### src/rtl/clkgen_pkg.sv
// Shared constants for the integer clock divider: the divide ratio and the
// width of the counter that walks one output period.
package clkgen_pkg;

    // Returns 0 for a zero output frequency so the caller can reject it cleanly.
    function automatic int div_ratio(input longint in_freq, input longint out_freq);
        if (out_freq == 0) begin
            return 0;
        end
        return int'(in_freq / out_freq);
    endfunction

    function automatic int cnt_width(input int n);
        int w;
        w = $clog2(n);
        return (w < 1) ? 1 : w;
    endfunction

endpackage : clkgen_pkg

### src/rtl/clkgen.sv
// Integer clock divider: out is low for floor(N/2) input cycles and then high
// for the remainder of each N-cycle period, always driven from a flop.
module clkgen
    import clkgen_pkg::*;
#(
    parameter int IN_FREQ  = 100000000,
    parameter int OUT_FREQ = 1000000
) (
    input  logic in,
    input  logic reset,
    output logic out
);

    localparam int N = div_ratio(IN_FREQ, OUT_FREQ);
    localparam int W = cnt_width(N);
    localparam logic [W-1:0] LAST = W'(N - 1);
    localparam logic [W-1:0] LOW  = W'(N / 2);

    if (OUT_FREQ == 0 || N < 2) begin : g_bad_ratio
        $error("clkgen: IN_FREQ/OUT_FREQ must give a divide ratio of at least 2");
    end

    logic [W-1:0] cnt_q, cnt_d;
    logic         out_q, out_d;

    // The output level is decided from the next count so both flops agree on
    // the same edge; the low phase is the shorter one when N is odd.
    always_comb begin
        cnt_d = cnt_q + W'(1);
        if (cnt_q == LAST) begin
            cnt_d = '0;
        end
        out_d = (cnt_d >= LOW);
    end

    always_ff @(posedge in or negedge reset) begin
        if (!reset) begin
            cnt_q <= '0;
            out_q <= 1'b0;
        end else begin
            cnt_q <= cnt_d;
            out_q <= out_d;
        end
    end

    assign out = out_q;

endmodule : clkgen

### config.mk
export PLATFORM = ihp-sg13g2
export DESIGN_NAME = clkgen
export DESIGN_NICKNAME = d
export VERILOG_FILES = /design/src/rtl/clkgen_pkg.sv /design/src/rtl/clkgen.sv
export SDC_FILE = /design/constraint.sdc
export NUM_CORES = 1
export LEC_CHECK = 0
export ABC_AREA = 1
export BUFFER_PORTS_ARGS = -buffer_cell sg13g2_buf_2
export CAP_MARGIN = 10
export CORE_AREA = 18 18 81 84
export CTS_BUF_LIST = sg13g2_buf_4
export DETAILED_ROUTE_END_ITERATION = 12
export DIE_AREA = 0 0 99 102
export PLACE_DENSITY = 0.3
export SLEW_MARGIN = 25
export SYNTH_ARGS = -nofsm -noshare
export SYNTH_HDL_FRONTEND = slang
export SYNTH_SLANG_ARGS = --single-unit
### constraint.sdc
create_clock -name in -period 1 [get_ports in]
set_clock_uncertainty 0.2 [all_clocks]
set_input_delay 0 -clock in [delete_from_list [all_inputs] [get_ports in]]
set_output_delay 0 -clock in [all_outputs]
set_load 0.005 [all_outputs]
### ihp-sg13g2_excerpts/config.mk
# From ihp-sg13g2/config.mk (excerpt)
# A value set with ?= is a default, which the design's own settings replace.
export DONT_USE_CELLS += \
sg13g2_lgcp_1 \
sg13g2_sighold \
sg13g2_slgcp_1 \
sg13g2_dfrbp_2
export CORE_MARGIN ?= 17.5
export PLACE_DENSITY ?= 0.65
export MIN_ROUTING_LAYER    ?= Metal2
export MAX_ROUTING_LAYER    ?= Metal5
### ihp-sg13g2_excerpts/tech.lef
# From ihp-sg13g2/lef/sg13g2_tech.lef (excerpt)
LAYER Metal2
  TYPE ROUTING ;
  DIRECTION VERTICAL ;
  PITCH 0.48 ;
  WIDTH 0.20 ;
END Metal2
LAYER Metal3
  TYPE ROUTING ;
  DIRECTION HORIZONTAL ;
  PITCH 0.42 ;
  WIDTH 0.20 ;
END Metal3
LAYER Metal4
  TYPE ROUTING ;
  DIRECTION VERTICAL ;
  PITCH 0.48 ;
  WIDTH 0.20 ;
END Metal4
LAYER Metal5
  TYPE ROUTING ;
  DIRECTION HORIZONTAL ;
  PITCH 0.42 ;
  WIDTH 0.20 ;
END Metal5
# From ihp-sg13g2/lef/sg13g2_stdcell.lef (excerpt)
SITE CoreSite
  CLASS CORE ;
  SIZE 0.48 BY 3.78 ;
END CoreSite
### ihp-sg13g2_excerpts/setRC.tcl
# From ihp-sg13g2/setRC.tcl (excerpt)
# kohm/um and pF/um, for estimates until the routed wires are extracted.
set_layer_rc -layer Metal2 -resistance 2.53519E-03 -capacitance 1.69121E-04
set_layer_rc -layer Metal3 -resistance 1.54329E-03 -capacitance 1.82832E-04
set_layer_rc -layer Metal4 -resistance 6.31424E-04 -capacitance 1.66454E-04
set_layer_rc -layer Metal5 -resistance 6.84051E-04 -capacitance 8.57431E-05
set_wire_rc -signal -resistance 2.07259E-03 -capacitance 1.73072E-04
set_wire_rc -clock -resistance 2.48603E-03 -capacitance 1.44812E-04
### ihp-sg13g2_excerpts/cells.lib
/* Excerpt of the cell library that the flow read, with its values unchanged. Cells: for some kinds
   of gate, the type with the most total area after synthesis of the first run. It also covers part
   of the worst setup path after synthesis of the first run. Delay tables are given for some arcs of
   that path, cut to the rows and columns near its slews and loads. Of an arc's conditions, only
   those that set its delay on the path are kept. Further tables are examples, with their first few
   index points only. Everything else is left out. */
/* ihp-sg13g2/lib/sg13g2_stdcell_typ_1p20V_25C.lib */
library (sg13g2_stdcell_typ_1p20V_25C) {
  delay_model : table_lookup;
  capacitive_load_unit (1,pf);
  leakage_power_unit : "1pW";
  time_unit : "1ns";
  voltage_unit : "1V";
  input_threshold_pct_fall : 50;
  input_threshold_pct_rise : 50;
  nom_temperature : 25;
  nom_voltage : 1.2;
  output_threshold_pct_fall : 50;
  output_threshold_pct_rise : 50;
  slew_lower_threshold_pct_fall : 20;
  slew_lower_threshold_pct_rise : 20;
  slew_upper_threshold_pct_fall : 80;
  slew_upper_threshold_pct_rise : 80;
  operating_conditions (sg13g2_stdcell_typ_1p20V_25C) {
    process : 1;
    temperature : 25;
    voltage : 1.2;
  }
  lu_table_template (TIMING_DELAY_7x7ds1) {
    variable_1 : input_net_transition;
    variable_2 : total_output_net_capacitance;
  }
  power_lut_template (passive_POWER_7x1ds1) {
    variable_1 : input_transition_time;
  }
  cell (sg13g2_dfrbpq_1) {
    area : 48.9888;
    cell_leakage_power : 510.516;
    pin (Q) {
      direction : "output";
      function : "IQ";
      timing () {
        related_pin : "CLK";
        timing_sense : non_unate;
        timing_type : rising_edge;
        cell_rise (TIMING_DELAY_7x7ds1) {
          index_1 ("0.0186, 0.0966, 0.174");
          index_2 ("0.001, 0.0234");
          values ( \
            "0.156312, 0.221556", \
            "0.193883, 0.259702", \
            "0.219552, 0.28525" \
          );
        }
      }
    }
    pin (CLK) {
      direction : "input";
      capacitance : 0.00276968;
      internal_power () {
        rise_power (passive_POWER_7x1ds1) {
          index_1 ("0.0186, 0.0966, 0.174");
          values ( \
            "0.0110468, 0.0106605, 0.0106869" \
          );
        }
      }
    }
    pin (D) {
      direction : "input";
      capacitance : 0.00141962;
    }
    pin (RESET_B) {
      direction : "input";
      capacitance : 0.00508666;
    }
    ff (IQ,IQN) {
      clear : "RESET_B'";
      clocked_on : "CLK";
      next_state : "D";
    }
  }
  cell (sg13g2_inv_1) {
    area : 5.4432;
    cell_leakage_power : 63.0032;
    pin (Y) {
      direction : "output";
      function : "!(A)";
    }
    pin (A) {
      direction : "input";
      capacitance : 0.00286745;
    }
  }
  cell (sg13g2_nand2_1) {
    area : 7.2576;
    cell_leakage_power : 81.2456;
    pin (Y) {
      direction : "output";
      function : "!(A*B)";
      timing () {
        related_pin : "A";
        timing_sense : negative_unate;
        timing_type : combinational;
        cell_rise (TIMING_DELAY_7x7ds1) {
          index_1 ("0.0186, 0.0966");
          index_2 ("0.001, 0.0234");
          values ( \
            "0.022718, 0.0868603", \
            "0.0437056, 0.129513" \
          );
        }
        cell_fall (TIMING_DELAY_7x7ds1) {
          index_1 ("0.0186, 0.0966");
          index_2 ("0.001, 0.0234");
          values ( \
            "0.0301493, 0.124142", \
            "0.0529312, 0.165599" \
          );
        }
      }
    }
    pin (A) {
      direction : "input";
      capacitance : 0.00288593;
    }
    pin (B) {
      direction : "input";
      capacitance : 0.00297812;
    }
  }
  cell (sg13g2_nand3_1) {
    area : 9.072;
    pin (Y) {
      direction : "output";
      function : "!(A*B*C)";
      timing () {
        related_pin : "A";
        timing_sense : negative_unate;
        timing_type : combinational;
        cell_fall (TIMING_DELAY_7x7ds1) {
          index_1 ("0.0186, 0.0966, 0.174");
          index_2 ("0.001, 0.0234");
          values ( \
            "0.0439296, 0.180243", \
            "0.0694206, 0.217081", \
            "0.0856332, 0.252329" \
          );
        }
      }
    }
    pin (A) {
      direction : "input";
      capacitance : 0.00287977;
    }
    pin (B) {
      direction : "input";
      capacitance : 0.00300949;
    }
    pin (C) {
      direction : "input";
      capacitance : 0.00297917;
    }
  }
  cell (sg13g2_nor2_1) {
    area : 7.2576;
    cell_leakage_power : 82.9235;
    pin (Y) {
      direction : "output";
      function : "!(A+B)";
    }
    pin (A) {
      direction : "input";
      capacitance : 0.00304068;
    }
    pin (B) {
      direction : "input";
      capacitance : 0.00291906;
    }
  }
  cell (sg13g2_nor2b_1) {
    area : 9.072;
    pin (Y) {
      direction : "output";
      function : "!(A+!B_N)";
      timing () {
        related_pin : "B_N";
        timing_sense : positive_unate;
        timing_type : combinational;
        cell_rise (TIMING_DELAY_7x7ds1) {
          index_1 ("0.0186, 0.0966");
          index_2 ("0.001, 0.0234");
          values ( \
            "0.0718906, 0.203199", \
            "0.105429, 0.236985" \
          );
        }
      }
    }
    pin (A) {
      direction : "input";
      capacitance : 0.00292348;
    }
    pin (B_N) {
      direction : "input";
      capacitance : 0.00226593;
    }
  }
  cell (sg13g2_xnor2_1) {
    area : 14.5152;
    pin (Y) {
      direction : "output";
      function : "!(A^B)";
      timing () {
        related_pin : "B";
        timing_sense : positive_unate;
        timing_type : combinational;
        when : "A";
        cell_rise (TIMING_DELAY_7x7ds1) {
          index_1 ("0.0186, 0.0966, 0.174");
          index_2 ("0.001, 0.0234");
          values ( \
            "0.0680719, 0.134896", \
            "0.100331, 0.168662", \
            "0.121679, 0.190904" \
          );
        }
      }
    }
    pin (A) {
      direction : "input";
      capacitance : 0.00562179;
    }
    pin (B) {
      direction : "input";
      capacitance : 0.00508831;
    }
  }
}
# Use of the excerpt's cells after synthesis of the first run
synth_cell_usage:
  columns: ["lib_cell", "count", "area_um2"]
  rows:
  - ["dfrbpq_1", 8, 391.9]
  - ["nand2_1", 9, 65.3]
  - ["inv_1", 9, 49.0]
  - ["nand3_1", 5, 45.4]
  - ["nor2_1", 4, 29.0]
  - ["xnor2_1", 2, 29.0]
  - ["nor2b_1", 1, 9.1]
  - ["other types (4)", 6, 61.7]
  - ["total", 44, 680.4]

# Cell delays on the worst setup path before layout of the first run
# OpenSTA, ideal clock, no wires.
synth_path_start:
  kind: "register to register"
  launch_clock_arrival_ns: 0.0000
synth_arcs:
  columns: ["lib_cell", "arc", "edges", "in_slew_ns", "output_load_pF", "arc_delay_ns"]
  rows:
  - ["dfrbpq_1", "CLK -> Q", "rise -> rise", 0.0000, 0.0175, 0.1954]
  - ["nand3_1", "A -> Y", "rise -> fall", 0.0806, 0.0112, 0.1301]
  - ["nor2_2", "B -> Y", "fall -> rise", 0.1214, 0.0139, 0.1054]
  - ["xnor2_1", "B -> Y", "rise -> rise", 0.0902, 0.0037, 0.1059]
  - ["nor2b_1", "B_N -> Y", "rise -> rise", 0.0720, 0.0029, 0.1062]
  - ["nand2_1", "A -> Y", "rise -> fall", 0.0449, 0.0028, 0.0461]
  - ["nand2_1", "A -> Y", "fall -> rise", 0.0339, 0.0014, 0.0281]
synth_capture:
  arrival_time_ns: 0.7171
  required_time_ns: 0.6808
  setup_slack_ns: -0.0363

==> impl_metrics.yaml, run 1 <==
run_status:
  status: "finished, violations left"
  violations: "negative setup slack"
synth:
  yosysWarnings: 1
  syn_nets: 46
  synth_area_sq_um: 680.4
  ys_seq_area_frac: 0.5760
  post-synth-top-area-fraction: 0.5760
  syn_inst: 44
  synth-seq-cells: 8
  synth_ff_type: "dfrbpq_1"
  synth_commonest_cells: "9 x inv_1, 9 x nand2_1, 8 x dfrbpq_1"
  yosysTopAreaCell: "dfrbpq_1"
  synthTopCellsByArea: "dfrbpq_1 58%, nand2_1 9.6%, inv_1 7.2%, nand3_1 6.7%, nor2_1 4.3%"
  synth_cell_types: 11
  avgSynthCellArea_sq_um: 15.46
place:
  post-place-ws_ns: -0.08887
  place_hpwl_um: 767.4
  dp.cells: 59
  io_buffers: 2
  place_congestion: 0.4494
  placed_area_sq_um: 796.5
clocking:
  cts_root_buffer: "buf_4"
  clk_latency_ns: 0.17
  clockBufferDepth: 2
  cts.clk_slew.worst_paths_ns: 0.04
  cts.sinks: 8
  numCtsBuffers: 3
  cts_tree: "built"
  htree_levels: 1
cells_and_area:
  postLayoutCoreUtil: 0.2172
  area_growth_pct: 28.00
  n_antenna_cell: 0
  stdcell_count: 64
  final_area_sq_um: 870.9
  drive_gt1_frac: 0.1875
  nets: 67
  fill_cells: 299
worst_setup_path:
  cp_common_cell: "nand2_1"
  cp_cell_sequence: "nand3_1 > nor2_2 > xnor2_1 > nor2b_1 > nand2_1 > nand2_1"
  cp.arrival_ns: 0.91
  max_stage_delay_ns: 0.19
  critPathMaxFanout: 3
  worst-path-buf-inv: 0
  cp-start-kind: "flop"
  cp_slowest_cell: "dfrbpq_2"
  required_ns: 0.85
  end_kind: "flop"
  crit_family: "simple AND/OR/NAND/NOR gates"
  path_class: "reg2reg"
global_route:
  use_metal3: 0.02267
  grt_usage: 0.01669
  antenna_found_initial: 0
  grt_overflow: 0
  grt_max_degree: 9
  grt_pass1_vias: 312
  grt_first_pass_wirelength_mm: 1.634
  grt.busiest_layer: "Metal2"
  metal4_usage: 0
  use_metal2: 0.04654
floorplanning:
  io-pin-count: 3
  die_h_um: 102
  std_cell_rows: 17
  die_w_um: 99
  tap_cells: 0
  start_util: 0.1697
  fp.coreArea_sq_um: 4010
  die_area_sq_um: 10100
sta:
  fin_crit_sh: 1.052
  rsz0062_at_grt: "yes"
  fmax_mhz: 950.7
  slew_viol_final: 0
  finalHoldViolCount: 0
  postLayoutSetupSlackWorst_ns: -0.05186
  setup_violations: 3
  worstMarginPinSlew_ns: 0.1214
  drv_fanout: 0
  slew_headroom: 0.9516
  final.min_clock_period_ns: 1.052
route:
  routedLengthmetal2_um: 623
  drtIter0Drc: 3
  drc_errors: 0
  wl_metal4_um: 13
  viasPerCell: 5.016
  avgRoutedWirePerCell_um: 15.84
  dr.pass1.iters: 2
  wl_metal3_um: 378
  drtAntennaViolNets: 0
  drt-total-wl_mm: 1.014
  via_count: 321
run:
  cap_violations: 0
worst_hold_path:
  min_path_type: "reg2reg"
pwr:
  irDropWorstVdd_v: 0.002673
  powerDensity_nw_per_um2: 715.4
  power.total_mw: 0.6230
  leakage_nw: 196.6
## area by class of cell
| cell class | instances | area (sq um) | share of cell area |
|---|---|---|---|
| clock buffers | 3 | 43.55 | 0.05000 |
| multi-input cells | 27 | 246.8 | 0.2833 |
| inverters | 9 | 48.99 | 0.05625 |
| flip-flops and latches | 8 | 395.5 | 0.4542 |
| clock inverters | 1 | 5.443 | 0.006250 |
| repair buffers | 16 | 130.6 | 0.1500 |
## through the flow
step,hold WS [ns],setup TNS (ns)
2_1_floorplan,-0.1030,-0.04952
3_3_place_gp,0.02959,-0.2638
3_5_place_dp,0.03416,-0.1825
4_1_cts,0.1377,-0.1509
5_1_grt,0.1617,-0.3211
6_report,0.1407,-0.1075
## what timing repair did
item                                    4_1_cts  5_1_grt
endpoints found under the setup margin        3        4
hold endpoints to repair                      8        0
setup buffers                                 0        0
pin swaps                                     1        0
gates resized for setup                       2        1
hold buffers                                  1        0
## logic make-up after synthesis
| family | synth area share |
|---|---|
| buf+inv | 0.07200 |
| flops | 0.5760 |
| simple gates | 0.2960 |
| compound gates | 0.01333 |
| xor+xnor | 0.04267 |
## final timing paths
check                                   start            endpoint  slack [ns]  cells past startpoint
setup / recovery           cnt_q[0]$_DFF_PN0_       out$_DFF_PN0_       -0.05                      6
hold / removal             cnt_q[0]$_DFF_PN0_  cnt_q[0]$_DFF_PN0_        0.14                      2
setup reg to reg           cnt_q[0]$_DFF_PN0_       out$_DFF_PN0_       -0.05                      6
hold reg to reg            cnt_q[0]$_DFF_PN0_  cnt_q[0]$_DFF_PN0_        0.14                      2
max in group asynchronous               reset  cnt_q[1]$_DFF_PN0_        0.32                      2
min in group asynchronous               reset  cnt_q[4]$_DFF_PN0_        0.25                      2
## per-layer routing
layer | share of wire | up-vias
Metal1 | - | 183
Metal2 | 0.61 | 136
Metal3 | 0.37 | 2
Metal4 | 0.013 | 0
Metal5 | 0 | -
## cell usage in the layout, fill, tap and decap left out
master	netlist	routed
nand4_1	2	2
dfrbpq_1	8	6
dlygate4sd3_1	0	1
nor2_1	4	3
buf_2	0	3
dfrbpq_2	0	2
nor2_2	2	3
nand2_2	0	1
buf_4	0	3
a21oi_1	1	1
nand2b_1	1	1
nand3_1	5	5
xnor2_1	2	2
nand2_1	9	8
inv_1	9	10
buf_1	0	12
nor2b_1	1	1
## report_power, final
group | total (mW) | switching [mW] | internal (mW)
combinational | 0.00746 | 0.00431 | 0.00315
clock | 0.196 | 0.0826 | 0.113
sequential | 0.420 | 0 | 0.420
## registers in the layout, summed over array words and instances, names as in the netlist
register  cells
cnt_q         7
out           1
## tightest hold or removal path, stage by stage, from the launching register on
cell and delay, ns:
dfrbpq_2 0.19, buf_2 0.09, inv_1 0.03
Power figures use the tool's default switching activity.
==> run 2: changes to the inputs <==
Settings changed: REMOVE_ABC_BUFFERS set to 1.
==> impl_metrics.yaml, run 2 (synthesis gave the netlist of run 1 again) <==
cells_and_area:
  final_common_cell: "buf_1"
  top_register: "cnt_q"
  area_growth_pct: 30.40
  nets: 70
  largest_reg_flops: 7
  n_antenna_cell: 0
  drive_gt1_frac: 0.1667
  final_cell_mix: "16 x buf_1, 9 x nand2_1, 9 x inv_1, 6 x dfrbpq_1, 5 x nand3_1"
clocking:
  htree_levels: 1
  cts_root_buffer: "buf_4"
  cts.sinks: 8
  numCtsBuffers: 3
  clk_latency_ns: 0.16
  cts_tree: "built"
  clockBufferDepth: 2
  cts.clk_slew.worst_paths_ns: 0.04
sta:
  rsz0062_at_grt: "yes"
  tns_ns: -0.2848
  slew_headroom: 0.9466
  finalHoldViolCount: 0
  drv_fanout: 0
  fin_crit_sh: 1.114
  setup_violations: 3
  fmax_mhz: 897.9
  final.min_clock_period_ns: 1.114
  slew_viol_final: 0
  worstMarginPinSlew_ns: 0.1340
  postLayoutSetupSlackWorst_ns: -0.1137
global_route:
  metal4_usage: 0
  antenna_found_initial: 0
  grt_overflow: 0
  grt_pass1_vias: 355
  grt_first_pass_wirelength_mm: 1.872
  use_metal2: 0.04372
  grt_max_degree: 9
  grt_usage: 0.01888
  grt.busiest_layer: "Metal2"
  use_metal3: 0.03270
route:
  viasPerCell: 4.848
  drc_errors: 0
  drt-total-wl_mm: 1.099
  via_count: 320
  drtIter0Drc: 6
  avgRoutedWirePerCell_um: 16.65
  dr.pass1.iters: 3
  drtAntennaViolNets: 0
pwr:
  irDropWorstVdd_v: 0.002352
  powerDensity_nw_per_um2: 691.7
  seqPwrFrac: 0.684
  pwr-share-clk: 0.303
  power_switching_mw: 0.08071
  leakage_nw: 194.5
  power.internal_mw: 0.5328
  power_frac_comb: 0.012
  switching_share: 0.1315
place:
  io_buffers: 2
  place_hpwl_um: 849
  post-place-ws_ns: -0.1456
  place_congestion: 0.4588
floorplanning:
  tap_cells: 0
  die_w_um: 99
  start_util: 0.1697
  die_area_sq_um: 10100
  io-pin-count: 3
  die_h_um: 102
  fp.coreArea_sq_um: 4010
  std_cell_rows: 17
worst_setup_path:
  path_class: "reg2reg"
  critPathMaxFanout: 4
  cp-start-kind: "flop"
  cp.arrival_ns: 0.96
  end_kind: "flop"
  required_ns: 0.85
worst_hold_path:
  min_path_type: "reg2reg"
run:
  cap_violations: 0
run_status:
  violations: "negative setup slack"
  status: "finished, violations left"
[run 2: cell count changes in the layout (fill, tap and decap cells not counted)]
cell / change
nand2_1: +1
a21oi_1: -1
nand2_2: -1
a21oi_2: +1
buf_2: -1
buf_1: +4
inv_1: -1
[run 2: power groups by stage]
stage          Combinational (mW)  Clock [mW]  Sequential, mW
2_1_floorplan          0.00000343           0           0.422
3_3_place_gp              0.00568           0           0.422
3_5_place_dp              0.00550           0           0.422
4_1_cts                   0.00794       0.197           0.420
5_1_grt                   0.00843       0.214           0.419
6_report                  0.00757       0.186           0.420
[run 2: critical path, stage by stage (launching register included)]
cell and delay [ns]:
dfrbpq_2 0.20, nand3_1 0.14, nor2_2 0.12, nand3_1 0.12
nand2b_1 0.06, nand3_1 0.11, nand2_1 0.05
[run 2: per-stage QoR]
step	util	cell area, sq um	power [mW]	hold WS (ns)	instances
2_1_floorplan	-	680.4	0.4222	-0.1030	44
3_3_place_gp	0.2014	807.4	0.4276	0.02856	61
3_5_place_dp	0.2014	807.4	0.4274	0.02630	61
4_1_cts	0.2190	878.2	0.6242	0.1622	66
5_1_grt	0.2213	887.2	0.6422	0.1847	66
6_report	0.2213	887.2	0.6137	0.1572	66
[run 2: layer usage]
| metal | routed length [um] | up-vias |
|---|---|---|
| Metal5 | 0 | - |
| Metal4 | 28 | 0 |
| Metal3 | 531 | 2 |
| Metal2 | 539 | 130 |
| Metal1 | - | 188 |
[run 2: area by class of cell]
cell class                      instances  area (sq um)
Sequential cell                         8         395.5
Clock buffer                            3         43.55
Multi-Input combinational cell         27         248.6
Inverter                                9         48.99
Fill cell                             302          3123
Timing Repair Buffer                   19         150.6
[run 2: final timing paths]
check                      cells after the start                 end  slack [ns]          startpoint
hold reg to reg                                2  cnt_q[0]$_DFF_PN0_        0.16  cnt_q[0]$_DFF_PN0_
min in group asynchronous                      2  cnt_q[3]$_DFF_PN0_        0.26               reset
max in group asynchronous                      2  cnt_q[5]$_DFF_PN0_        0.32               reset
setup reg to reg                               6       out$_DFF_PN0_       -0.11  cnt_q[1]$_DFF_PN0_
hold / removal                                 2  cnt_q[0]$_DFF_PN0_        0.16  cnt_q[0]$_DFF_PN0_
setup / recovery                               6       out$_DFF_PN0_       -0.11  cnt_q[1]$_DFF_PN0_
[run 2: repair_timing]
item | in CTS | in global routing
endpoints found under the hold margin | 8 | 0
hold buffers | 1 | 0
gates resized for setup | 2 | 2
pin swaps | 5 | 4
endpoints found under the setup margin | 3 | 4
setup buffers | 1 | 0
